--- config.mk ---
export PLATFORM = ihp-sg13g2
export DESIGN_NAME = alu_arbiter
export DESIGN_NICKNAME = d
export VERILOG_FILES = /design/src/rtl/alu_arbiter.sv
export SDC_FILE = /design/constraint.sdc
export NUM_CORES = 1
export LEC_CHECK = 0
export CAP_MARGIN = 25
export CORE_MARGIN = 30
export CORE_UTILIZATION = 38
export CTS_CLUSTER_DIAMETER = 100
export DETAILED_ROUTE_END_ITERATION = 16
export DONT_BUFFER_PORTS = 1
export PLACE_DENSITY_LB_ADDON = 0.12
export SKIP_LAST_GASP = 1
export SYNTH_ARGS = -nofsm -noshare
export SYNTH_HDL_FRONTEND = slang
export SYNTH_SLANG_ARGS = --single-unit
export TNS_END_PERCENT = 1
--- constraint.sdc ---
create_clock -name clk -period 2 [get_ports clk]
set_input_delay 0.1 -clock clk [delete_from_list [all_inputs] [get_ports clk]]
set_output_delay 0.1 -clock clk [all_outputs]
set_load 0.01 [all_outputs]
--- src/rtl/alu_arbiter.sv ---
// ---------------------------------------------------------------------------
// alu_arbiter
//   Shares one external 32-bit combinational ALU between two requesters
//   (0 = main datapath, 1 = address/branch-compare unit). A grant latches the
//   chosen operands, drives the ALU for one cycle and registers the result.
//   The result then goes back to the granted requester with a one-cycle ack.
//   Sequence per operation: IDLE (sample/grant) -> EXEC -> RESP (ack).
//
// Ports
//   clk, rst_n             clock, synchronous active-low reset
//   req0/a0/b0/gin0        requester 0 request, operands, ALU control code
//   req1/a1/b1/gin1        requester 1 request, operands, ALU control code
//   ack0, ack1             one-cycle completion pulse per requester
//   res, res_z, res_n      registered ALU sum / zero / negative
//   res_err                last completed operation used an illegal code
//   busy                   high while in EXEC or RESP
//   alu_a, alu_b, alu_gin  registered drive to the ALU
//   alu_sum, alu_zout,
//   alu_nout               combinational ALU results
// ---------------------------------------------------------------------------
module alu_arbiter #(
  parameter int WIDTH       = 32,
  parameter bit ROUND_ROBIN = 1'b1
) (
  input  logic             clk,
  input  logic             rst_n,
  input  logic             req0,
  input  logic [WIDTH-1:0] a0,
  input  logic [WIDTH-1:0] b0,
  input  logic [2:0]       gin0,
  input  logic             req1,
  input  logic [WIDTH-1:0] a1,
  input  logic [WIDTH-1:0] b1,
  input  logic [2:0]       gin1,
  output logic             ack0,
  output logic             ack1,
  output logic [WIDTH-1:0] res,
  output logic             res_z,
  output logic             res_n,
  output logic             res_err,
  output logic             busy,
  output logic [WIDTH-1:0] alu_a,
  output logic [WIDTH-1:0] alu_b,
  output logic [2:0]       alu_gin,
  input  logic [WIDTH-1:0] alu_sum,
  input  logic             alu_zout,
  input  logic             alu_nout
);

  typedef enum logic [1:0] {
    IDLE = 2'b00,
    EXEC = 2'b01,
    RESP = 2'b10
  } state_t;

  state_t state_r;
  state_t state_nxt_s;
  logic   ptr_r;      // requester favoured when both ask (round-robin only)
  logic   gnt_r;      // id of the operation in flight
  logic   grant_s;    // a grant happens at the coming edge
  logic   gnt_id_s;   // which requester gets it

  // Control codes the ALU implements: add, sub, slt, and, or, sllv.
  function automatic logic gin_legal(input logic [2:0] g);
    case (g)
      3'b010, 3'b110, 3'b111, 3'b000, 3'b001, 3'b011: return 1'b1;
      default:                                        return 1'b0;
    endcase
  endfunction

  // Next-state and grant decision.
  always_comb begin
    state_nxt_s = state_r;
    grant_s     = 1'b0;
    gnt_id_s    = 1'b0;
    case (state_r)
      IDLE: begin
        if (req0 && req1) begin
          grant_s     = 1'b1;
          // Fixed priority hands every tie to requester 0.
          if (ROUND_ROBIN) begin
            gnt_id_s = ptr_r;
          end else begin
            gnt_id_s = 1'b0;
          end
          state_nxt_s = EXEC;
        end else if (req0) begin
          grant_s     = 1'b1;
          gnt_id_s    = 1'b0;
          state_nxt_s = EXEC;
        end else if (req1) begin
          grant_s     = 1'b1;
          gnt_id_s    = 1'b1;
          state_nxt_s = EXEC;
        end else begin
          state_nxt_s = IDLE;
        end
      end
      EXEC:    state_nxt_s = RESP;
      RESP:    state_nxt_s = IDLE;
      default: state_nxt_s = IDLE;
    endcase
  end

  // State register.
  always_ff @(posedge clk) begin
    if (!rst_n) begin
      state_r <= IDLE;
    end else begin
      state_r <= state_nxt_s;
    end
  end

  // Operand latch, result capture, ack pulse, priority pointer and busy.
  always_ff @(posedge clk) begin
    if (!rst_n) begin
      ptr_r   <= 1'b0;
      gnt_r   <= 1'b0;
      ack0    <= 1'b0;
      ack1    <= 1'b0;
      res     <= {WIDTH{1'b0}};
      res_z   <= 1'b0;
      res_n   <= 1'b0;
      res_err <= 1'b0;
      busy    <= 1'b0;
      alu_a   <= {WIDTH{1'b0}};
      alu_b   <= {WIDTH{1'b0}};
      alu_gin <= 3'b010;
    end else begin
      ack0 <= 1'b0;
      ack1 <= 1'b0;
      // busy tracks the state being entered so it is high exactly in EXEC/RESP.
      busy <= (state_nxt_s != IDLE);
      case (state_r)
        IDLE: begin
          if (grant_s) begin
            // Operands are frozen here; requester changes after this are ignored.
            gnt_r   <= gnt_id_s;
            alu_a   <= gnt_id_s ? a1   : a0;
            alu_b   <= gnt_id_s ? b1   : b0;
            alu_gin <= gnt_id_s ? gin1 : gin0;
          end else begin
            gnt_r <= gnt_r;
          end
        end
        EXEC: begin
          if (gin_legal(alu_gin)) begin
            res     <= alu_sum;
            res_z   <= alu_zout;
            res_n   <= alu_nout;
            res_err <= 1'b0;
          end else begin
            // ALU output is undefined for these codes; report a clean zero.
            res     <= {WIDTH{1'b0}};
            res_z   <= 1'b1;
            res_n   <= 1'b0;
            res_err <= 1'b1;
          end
          ack0 <= ~gnt_r;
          ack1 <= gnt_r;
        end
        RESP: begin
          if (ROUND_ROBIN) begin
            ptr_r <= ~gnt_r;
          end else begin
            ptr_r <= 1'b0;
          end
        end
        default: begin
          ptr_r <= ptr_r;
        end
      endcase
    end
  end

endmodule

==> results.py, run 1 <==
metrics = {
    "floorplanning": {
        "core_um2": 24180,
        "dieHeight_um": 216.7,
        "die_area_um2": 46950,
        "fp.dieW_um": 216.7,
        "nWellTaps": 0,
        "rows": 41,
        "io_pins": 277,
        "start_util_pct": 38.59,
    },
    "sta": {
        "rsz0062_at_grt": "false",
        "skew_ns": 0.003393,
        "setup_tns_ns": 0,
        "max-slew-margin-rel_pct": 88.60,
        "setup_slack_ns": 0.3019,
        "final_hold_viol_count": 0,
        "post-route-min-period_ns": 1.698,
        "drv_slew": 0,
        "finalSetupViolCount": 0,
        "tightest_slew_ns": 0.2859,
        "finalCritPeriodShare_pct": 84.90,
        "fanout_violations": 1,
        "max_freq_mhz": 588.9,
    },
    "synthesis": {
        "synth_cell_type_count": 24,
        "yosysMostFrequentCell": "inv_1",
        "synth.cell_area_um2": 9330,
        "synth_area_leaders": "dfrbpq_1, a221oi_1, a21o_1",
        "synth_comb_area_leader": "compound AO/OA/AOI/OAI gates",
        "synthXorXnorAreaFrac_pct": 0,
        "synth_area_leader_cell": "dfrbpq_1",
        "synth.avg_cell_area_um2": 18.01,
        "synth_compound_area_share_pct": 24.18,
        "syn_inst": 518,
        "ys_ff_latch": 109,
        "yosys.area_share.simple_pct": 4.279,
        "synth.area.mux_share_pct": 0.1945,
        "yosysTopAreaCellShare_pct": 57.24,
        "ys_seq_area_share_pct": 57.24,
        "synthFlopType": "dfrbpq_1",
        "synth_common_cells": "inv_1, dfrbpq_1, a221oi_1",
        "synth_warnings": 1,
    },
    "worst_setup_path": {
        "rr_worst_depth": 8,
        "start_kind": "flip-flop",
        "cp.required_ns": 2.18,
        "r2r_slack_ns": 0.30,
        "worstPathMaxFanout": 8,
        "worst-setup-path-type": "flip-flop to flip-flop",
        "r2r-start": "state_r[0]$_SDFF_PN0_",
        "r2r-end": "alu_a[16]$_SDFFE_PN0P_",
        "cp_data_arrival_time_ns": 1.88,
        "end_kind": "flip-flop",
    },
    "pwr": {
        "p_per_area_nw_per_um2": 436.3,
        "leakage_nw": 798.6,
        "ir_drop_mv": 8.335,
    },
    "placement": {
        "dp_hpwl_um": 21830,
        "port-buffer-count": 0,
        "pre_cts_ws_ns": 0.6775,
        "gp_congestion": 0.6186,
    },
    "cts": {
        "cts_buffers": 17,
        "h-tree-depth": 4,
        "clk_latency_ns": 0.30,
        "cts_tree": "done",
        "cts_sinks": 109,
        "cts-root-buf": "buf_8",
        "path_clk_slew_ns": 0.03,
        "cts_max_path_buffers": 2,
    },
    "final_layout": {
        "syn2layout_area_growth_pct": 39.32,
        "antennaDiodeCount": 0,
        "fillers": 1297,
        "drive_gt1_share_pct": 3.004,
        "nets": 970,
    },
    "route": {
        "wire_per_inst_um": 34.71,
        "route.detailed.drc": 0,
        "vias": 4510,
        "drtPass1Iterations": 4,
        "wl_metal2_um": 14490,
        "route.metal4.wl_um": 658,
        "highest_layer": "Metal4",
        "dr_wl_metal3_um": 12580,
        "via_per_inst": 5.645,
        "drt-initial-drc-count": 287,
        "routed_wl_um": 27730,
        "drt.antenna.violating_nets": 0,
    },
    "global_route": {
        "grt_use_total_pct": 7.774,
        "grt_max_degree": 17,
        "grt_pass1_wl_um": 39680,
        "grt_antenna_before_repair": 0,
        "grt_pass1_vias": 4692,
        "gr-total-overflow": 0,
    },
    "hold_path": {
        "hp-class": "input pin to flip-flop",
        "holdCritStartpoint": "gin1[2]",
        "min_to": "alu_gin[2]$_SDFFE_PN0P_",
        "hold-path-cell-count": 3,
    },
    "outcome": {
        "violations": "fanout limit",
        "status": "complete, but fails checks",
    },
    "run": {
        "max_cap_viol_count": 0,
    },
}
-- area by class of cell --
| class | instances | area [um2] | area share (%) |
|---|---|---|---|
| Clock buffer | 17 | 749.3 | 5.765 |
| Timing Repair Buffer | 197 | 2682 | 20.63 |
| Clock inverter | 3 | 16.33 | 0.1256 |
| Multi-Input combinational cell | 227 | 2674 | 20.58 |
| Inverter | 137 | 745.7 | 5.737 |
| Sequential cell | 109 | 5340 | 41.08 |
| Tie cell | 109 | 791.1 | 6.086 |
-- worst max-delay path: stages (launching register included) --
cell	delay, ns
dfrbpq_1	0.20
nor2_2	0.13
nand3_1	0.21
buf_4	0.17
buf_1	0.10
buf_1	0.13
a221oi_1	0.15
dlygate4sd3_1	0.42
a21o_1	0.08
-- where the power goes --
part           internal (mW)  switching [mW]
combinational          0.287           0.241
sequential              3.18           0.148
clock                   1.20           0.608
-- placed cells by master (no fill, tap or decap), types with 16 or more instances in the layout --
cell type	netlist	layout
buf_1	9	57
a221oi_1	67	67
a22oi_1	33	33
dlygate4sd3_1	0	136
dfrbpq_1	109	109
buf_16	0	16
a21o_1	66	66
inv_1	137	140
nor2_1	36	36
tiehi	1	109
-- stage by stage --
| step | instances | power, mW | util (%) | instance area [um2] | hold slack, ns |
|---|---|---|---|---|---|
| after floorplan | 626 | 3.583 | - | 10110 | 0.1654 |
| after global placement | 643 | 3.689 | 41.41 | 10010 | 0.1744 |
| after detailed placement | 643 | 3.699 | 41.41 | 10010 | 0.1748 |
| after CTS | 797 | 5.713 | 53.63 | 12970 | -0.005880 |
| after global routing | 799 | 5.868 | 53.76 | 13000 | 0.003335 |
| final | 799 | 5.671 | 53.76 | 13000 | 0.006691 |
-- flip-flops by register name, indices dropped and copies added (netlist names) --
register and flops:
res_z 1, alu_a 32, state_r 2, ack0 1, res 32, alu_b 32
res_err 1, gnt_r 1, alu_gin 3, ptr_r 1, res_n 1, busy 1
ack1 1
-- worst max path at each step --
stage / startpoint / endpoint / slack (ns) / cells past startpoint
after detailed placement: state_r[0]$_SDFF_PN0_ / alu_b[12]$_SDFFE_PN0P_ / 0.68 / 7
after floorplan: state_r[0]$_SDFF_PN0_ / alu_a[0]$_SDFFE_PN0P_ / 1.05 / 7
after global placement: state_r[0]$_SDFF_PN0_ / alu_gin[0]$_SDFFE_PN0P_ / 0.70 / 6
after global routing: state_r[0]$_SDFF_PN0_ / alu_b[8]$_SDFFE_PN0P_ / 0.20 / 8
after CTS: ptr_r$_SDFFE_PN0P_ / alu_a[3]$_SDFFE_PN0P_ / 0.34 / 7
final: state_r[0]$_SDFF_PN0_ / alu_a[16]$_SDFFE_PN0P_ / 0.30 / 8
-- cells by family (layout without fill, tap and decap cells) --
| logic type | count (synthesis) | count (layout) |
|---|---|---|
| AOI/OAI and AO/OA | 175 | 175 |
| other | 1 | 109 |
| DFF | 109 | 109 |
| muxes | 1 | 1 |
| and+or+nand+nor | 51 | 51 |
| buffers and inverters | 181 | 354 |
-- metal layers --
metal / global-route usage, % / vias up
Metal5: 0 / -
Metal4: 0 / 0
Metal3: 12.42 / 117
Metal2: 19.41 / 2097
Metal1: - / 2296
-- repair_timing --
| action | CTS | global route |
|---|---|---|
| hold endpoints to repair | 96 | 1 |
| hold buffers | 134 | 2 |
| gates resized for setup | 0 | 0 |
| setup endpoints to repair | 0 | 0 |
| setup buffers | 0 | 0 |
(Power assumes the default switching activity.)
==> inputs of run 2 (changes only) <==
Settings changed: ABC_AREA set to 1.
Clock period 2 ns to 1.53 ns, I/O delays scaled along.
==> run 2 against run 1 <==
Net effect: the run ends with hold timing, fanout limit unresolved; die area rose by 8.4%; sequential cell count did not move; via count rose by 16%; core utilization rose by 0.50 points; global-route usage fell by 0.17 points.
==> results.py, run 2 <==
metrics = {
    "outcome": {
        "status": "complete, but fails checks",
        "violations": "hold timing, fanout limit",
    },
    "final_layout": {
        "final_common_cell": "dlygate4sd3_1",
        "regArea_um2": 5340,
        "reg_top3": "alu_a: 32 flops, alu_b: 32 flops, res: 32 flops",
        "drive_gt1_share_pct": 8.418,
        "multi_input_area_um2": 3810,
        "syn2layout_area_growth_pct": 39.80,
        "final_cell_area_um2": 14560,
        "antennaDiodeCount": 0,
        "nets": 1157,
        "final_cell_mix": "dlygate4sd3_1, dfrbpq_1, tiehi, nand2_1, inv_1",
        "final_cells": 986,
        "fillers": 1423,
    },
    "route": {
        "route.detailed.drc": 0,
        "vias": 5234,
        "wire_per_inst_um": 30.51,
        "routed_wl_um": 30080,
        "via_per_inst": 5.308,
        "drt-initial-drc-count": 234,
        "drt.antenna.violating_nets": 0,
        "drtPass1Iterations": 4,
    },
    "pwr": {
        "p_total_mw": 7.745,
        "leakage_nw": 892.4,
        "ir_drop_mv": 6.084,
        "p_per_area_nw_per_um2": 531.8,
    },
    "cts": {
        "post_cts_resized": 0,
        "clk_latency_ns": 0.29,
        "h-tree-depth": 4,
        "path_clk_slew_ns": 0.03,
        "cts_buffers": 17,
        "cts-root-buf": "buf_8",
        "cts_sinks": 109,
        "cts_tree": "done",
        "cts_max_path_buffers": 2,
    },
    "sta": {
        "setup_slack_ns": 0.07160,
        "post-route-min-period_ns": 1.458,
        "final_hold_viol_count": 1,
        "max-slew-margin-rel_pct": 91.83,
        "rsz0062_at_grt": "true",
        "fanout_violations": 1,
        "hold_slack_ns": -0.003388,
        "tightest_slew_ns": 0.2049,
        "max_freq_mhz": 685.7,
        "drv_slew": 0,
        "finalCritPeriodShare_pct": 95.32,
        "skew_ns": 0.002332,
        "finalSetupViolCount": 0,
    },
    "synthesis": {
        "synth_area_leaders": "dfrbpq_1, nand2_1, o21ai_1",
        "synth_cell_type_count": 22,
        "synth_compound_area_share_pct": 16.76,
        "ys_ff_latch": 109,
        "synth.avg_cell_area_um2": 15.81,
        "synth.cell_area_um2": 10420,
        "synth_warnings": 1,
        "synthFlopType": "dfrbpq_1",
        "synthXorXnorAreaFrac_pct": 0,
        "yosys.area_share.simple_pct": 19.81,
        "syn_inst": 659,
        "synth.area.mux_share_pct": 0,
        "yosysTopAreaCellShare_pct": 51.27,
        "yosysMostFrequentCell": "dfrbpq_1",
        "synth_area_leader_cell": "dfrbpq_1",
        "synth_common_cells": "dfrbpq_1, nand2_1, inv_1",
        "ys_seq_area_share_pct": 51.27,
        "synth_comb_area_leader": "simple AND/OR/NAND/NOR gates",
    },
    "worst_setup_path": {
        "worstPathMaxFanout": 7,
        "rr_worst_depth": 8,
        "end_kind": "flip-flop",
        "start_kind": "flip-flop",
        "worst-setup-path-type": "flip-flop to flip-flop",
        "cp.required_ns": 1.70,
        "cp_data_arrival_time_ns": 1.63,
    },
    "floorplanning": {
        "rows": 43,
        "nWellTaps": 0,
        "die_area_um2": 50880,
        "io_pins": 277,
        "dieHeight_um": 225.6,
        "core_um2": 26840,
        "start_util_pct": 38.81,
        "fp.dieW_um": 225.6,
    },
    "global_route": {
        "grt_max_degree": 64,
        "grt_antenna_before_repair": 0,
        "gr-total-overflow": 0,
        "grt_use_total_pct": 7.603,
        "grt_pass1_wl_um": 42330,
        "grt_pass1_vias": 5355,
    },
    "placement": {
        "port-buffer-count": 0,
        "gp_congestion": 0.6037,
        "dp_cells": 782,
        "placed_area_um2": 10900,
        "pre_cts_ws_ns": 0.2967,
        "dp_hpwl_um": 22380,
    },
    "hold_path": {
        "hold-path-cell-count": 3,
        "hp-class": "input pin to flip-flop",
    },
    "run": {
        "max_cap_viol_count": 0,
    },
}
## run 2: worst paths after layout
kind	slack (ns)	from	endpoint
setup / recovery	0.07	state_r[0]$_SDFF_PN0_	alu_a[26]$_SDFFE_PN0P_
hold / removal	-0.003	b1[12]	alu_b[12]$_SDFFE_PN0P_
setup reg to reg	0.07	state_r[0]$_SDFF_PN0_	alu_a[26]$_SDFFE_PN0P_
hold reg to reg	0.27	gnt_r$_SDFFE_PN0P_	ack0$_SDFF_PN0_
## run 2: area by class of cell
type,instances,area share [%]
Multi-Input combinational cell,424,26.16
Clock inverter,3,0.1121
Tie cell,109,5.432
Inverter,74,2.866
Clock buffer,17,5.146
Sequential cell,109,36.67
Timing Repair Buffer,250,23.61
## run 2: metrics by stage
| step | setup TNS [ns] | utilization, % |
|---|---|---|
| floorplan | 0 | - |
| global placement | 0 | 40.62 |
| detailed placement | 0 | 40.62 |
| CTS | 0 | 53.27 |
| global route | -0.5142 | 54.26 |
| finish | 0 | 54.26 |
## run 2: report_power, final
part	switching, mW	internal [mW]
logic	0.453	0.521
clock network	0.789	1.57
registers	0.222	4.19
total	1.46	6.28
## run 2: layer usage
layer / track usage [%] / share of wire, % / wire length (um)
Metal3: 11.93 / 44 / 13120
Metal2: 18.70 / 53 / 15940
Metal5: 0 / 0 / 0
Metal4: 0.5551 / 3.4 / 1017
## run 2: worst max-delay path, stage by stage (launching register included)
cell and delay, ns:
dfrbpq_1 0.21, nor2_2 0.08, nand3_1 0.18, buf_1 0.19, buf_1 0.13, nand2_1 0.04
nand2_1 0.04, dlygate4sd3_1 0.38, a21oi_1 0.06
## run 2: what timing repair did
action	in CTS	in global routing
setup endpoints to repair	0	21
hold buffers	161	9
endpoints found under the hold margin	101	9
setup buffers	0	2
## run 2: kinds of logic after synthesis
group / count (synthesis)
flops: 109
simple gates: 250
buf+inv: 125
other cells: 1
compound gates: 174
==> inputs of run 3 (changes only) <==
Settings changed: CORE_MARGIN 30 to unset, SKIP_LAST_GASP 1 to unset.
==> run 3 against run 2 <==
Net effect: the flow still finishes with violations (hold timing, fanout limit); die area is 21% lower; non-clock buffer count is 6 lower; critical path depth is 1 higher; cell count is 0.61% lower; setup slack better by 0.035 ns; sequential share of layout area is 0.22 points higher; core utilization is 0.32 points lower; clock power hardly changed; routed wire length is 11% lower; worst hold slack worse by 0.0035 ns; maximum frequency is 2.5% higher; critical path type unchanged; critical endpoint is now alu_b[9]$_SDFFE_PN0P_; largest cell class unchanged.
==> results.py, run 3 (same netlist as run 2, synthesis figures left out) <==
metrics = {
    "outcome": {
        "status": "complete, but fails checks",
        "violations": "hold timing, fanout limit",
    },
    "global_route": {
        "grt_use_total_pct": 8.443,
        "grt_pass1_wl_um": 37860,
        "grt_pass1_vias": 5161,
        "grt_antenna_before_repair": 0,
        "grt_max_degree": 64,
        "gr-total-overflow": 0,
    },
    "route": {
        "routed_wl_um": 26620,
        "vias": 5215,
        "drt.antenna.violating_nets": 0,
        "drtPass1Iterations": 4,
        "route.metal4.wl_um": 864,
        "wl_metal2_um": 14560,
        "route.detailed.drc": 0,
        "wire_per_inst_um": 27.17,
        "drt-initial-drc-count": 218,
        "dr_wl_metal3_um": 11200,
        "via_per_inst": 5.321,
        "highest_layer": "Metal4",
    },
    "cts": {
        "cts_tree": "done",
        "cts-root-buf": "buf_8",
        "h-tree-depth": 4,
        "clk_latency_ns": 0.30,
        "path_clk_slew_ns": 0.03,
        "cts_max_path_buffers": 2,
        "cts_buffers": 17,
        "cts_sinks": 109,
    },
    "worst_setup_path": {
        "worst-setup-path-type": "flip-flop to flip-flop",
        "cp-endpoint": "alu_b[9]$_SDFFE_PN0P_",
        "r2r_slack_ns": 0.11,
        "start_kind": "flip-flop",
        "cp_data_arrival_time_ns": 1.60,
        "end_kind": "flip-flop",
        "rr_worst_depth": 9,
        "worstPathMaxFanout": 8,
        "r2r-end": "alu_b[9]$_SDFFE_PN0P_",
        "cp.required_ns": 1.70,
        "r2r-start": "state_r[0]$_SDFF_PN0_",
        "startpoint": "state_r[0]$_SDFF_PN0_",
    },
    "sta": {
        "rsz0062_at_grt": "false",
        "skew_ns": 0.003090,
        "setup_tns_ns": 0,
        "max-slew-margin-rel_pct": 91.57,
        "max_freq_mhz": 702.7,
        "drv_slew": 0,
        "hold_slack_ns": -0.006856,
        "final_hold_viol_count": 2,
        "finalCritPeriodShare_pct": 93.02,
        "finalSetupViolCount": 0,
        "tightest_slew_ns": 0.2113,
        "post-route-min-period_ns": 1.423,
        "fanout_violations": 1,
    },
    "final_layout": {
        "nets": 1151,
        "final_core_util_pct": 53.94,
        "final_common_cell": "dlygate4sd3_1",
        "reg_top3": "alu_a: 32 flops, alu_b: 32 flops, res: 32 flops",
        "final_cell_mix": "dlygate4sd3_1, dfrbpq_1, tiehi, nand2_1, inv_1",
        "antennaDiodeCount": 0,
        "final_cell_area_um2": 14480,
        "syn2layout_area_growth_pct": 38.98,
        "drive_gt1_share_pct": 8.571,
    },
    "floorplanning": {
        "rows": 43,
        "core_um2": 26840,
        "nWellTaps": 0,
        "io_pins": 277,
        "dieHeight_um": 200.6,
        "die_area_um2": 40230,
        "fp.dieW_um": 200.6,
        "start_util_pct": 38.81,
    },
    "pwr": {
        "leakage_nw": 889.9,
        "p_total_mw": 7.724,
        "p_per_area_nw_per_um2": 533.5,
        "ir_drop_mv": 5.416,
    },
    "placement": {
        "gp_congestion": 0.5777,
        "port-buffer-count": 0,
        "placed_area_um2": 10870,
        "dp_hpwl_um": 18780,
    },
    "hold_path": {
        "hp-class": "input pin to flip-flop",
    },
    "run": {
        "max_cap_viol_count": 0,
    },
}
[run 3: cell type report]
class | count | area (um2)
tie | 109 | 791.1
fill | 1456 | 12360
sequential | 109 | 5340
multi-input combinational | 424 | 3816
clock inverter | 3 | 16.33
clock buffer | 17 | 749.3
inverter | 74 | 417.3
timing repair buffer | 244 | 3348
[run 3: metrics by stage]
stage / instances / worst slack [ns]
4_1_cts: 962 / 0.01510
5_1_grt: 980 / 0.002041
6_report: 980 / 0.1068
3_3_place_gp: 781 / 0.3495
2_1_floorplan: 767 / 0.6808
3_5_place_dp: 781 / 0.3162
[run 3: worst min path at each step]
| stage | start | endpoint | slack, ns | cells past startpoint |
|---|---|---|---|---|
| 2_1_floorplan | alu_sum[0] | res[0]$_SDFFE_PN0P_ | 0.20 | 2 |
| 5_1_grt | b1[22] | alu_b[22]$_SDFFE_PN0P_ | 0.003 | 3 |
| 4_1_cts | b0[25] | alu_b[25]$_SDFFE_PN0P_ | -0.04 | 4 |
| 3_5_place_dp | rst_n | alu_b[30]$_SDFFE_PN0P_ | 0.21 | 2 |
| 6_report | b1[22] | alu_b[22]$_SDFFE_PN0P_ | -0.007 | 3 |
| 3_3_place_gp | alu_sum[22] | res[22]$_SDFFE_PN0P_ | 0.20 | 2 |
[run 3: power by group]
part | internal (mW) | switching, mW
Combinational | 0.509 | 0.453
Sequential | 4.19 | 0.208
Clock | 1.57 | 0.793
[run 3: repair_timing]
| item | in CTS | in global routing |
|---|---|---|
| gates resized for setup | 0 | 2 |
| hold buffers | 161 | 6 |
| endpoints found under the hold margin | 101 | 6 |
| setup buffers | 0 | 2 |
| setup endpoints to repair | 0 | 22 |
[run 3: layer usage]
| metal | global-route usage (%) | vias to the layer above |
|---|---|---|
| Metal5 | 0 | - |
| Metal4 | 0.3550 | 0 |
| Metal3 | 12.67 | 146 |
| Metal2 | 21.73 | 2355 |
| Metal1 | - | 2714 |
[run 3: worst max-delay path: stages, from the launching register on]
cell and delay (ns):
dfrbpq_1 0.21, nor2_2 0.09, nand3_1 0.09, buf_4 0.10
buf_2 0.11, buf_1 0.14, nand2_1 0.06, nand2_1 0.05
dlygate4sd3_1 0.38, a21oi_1 0.06
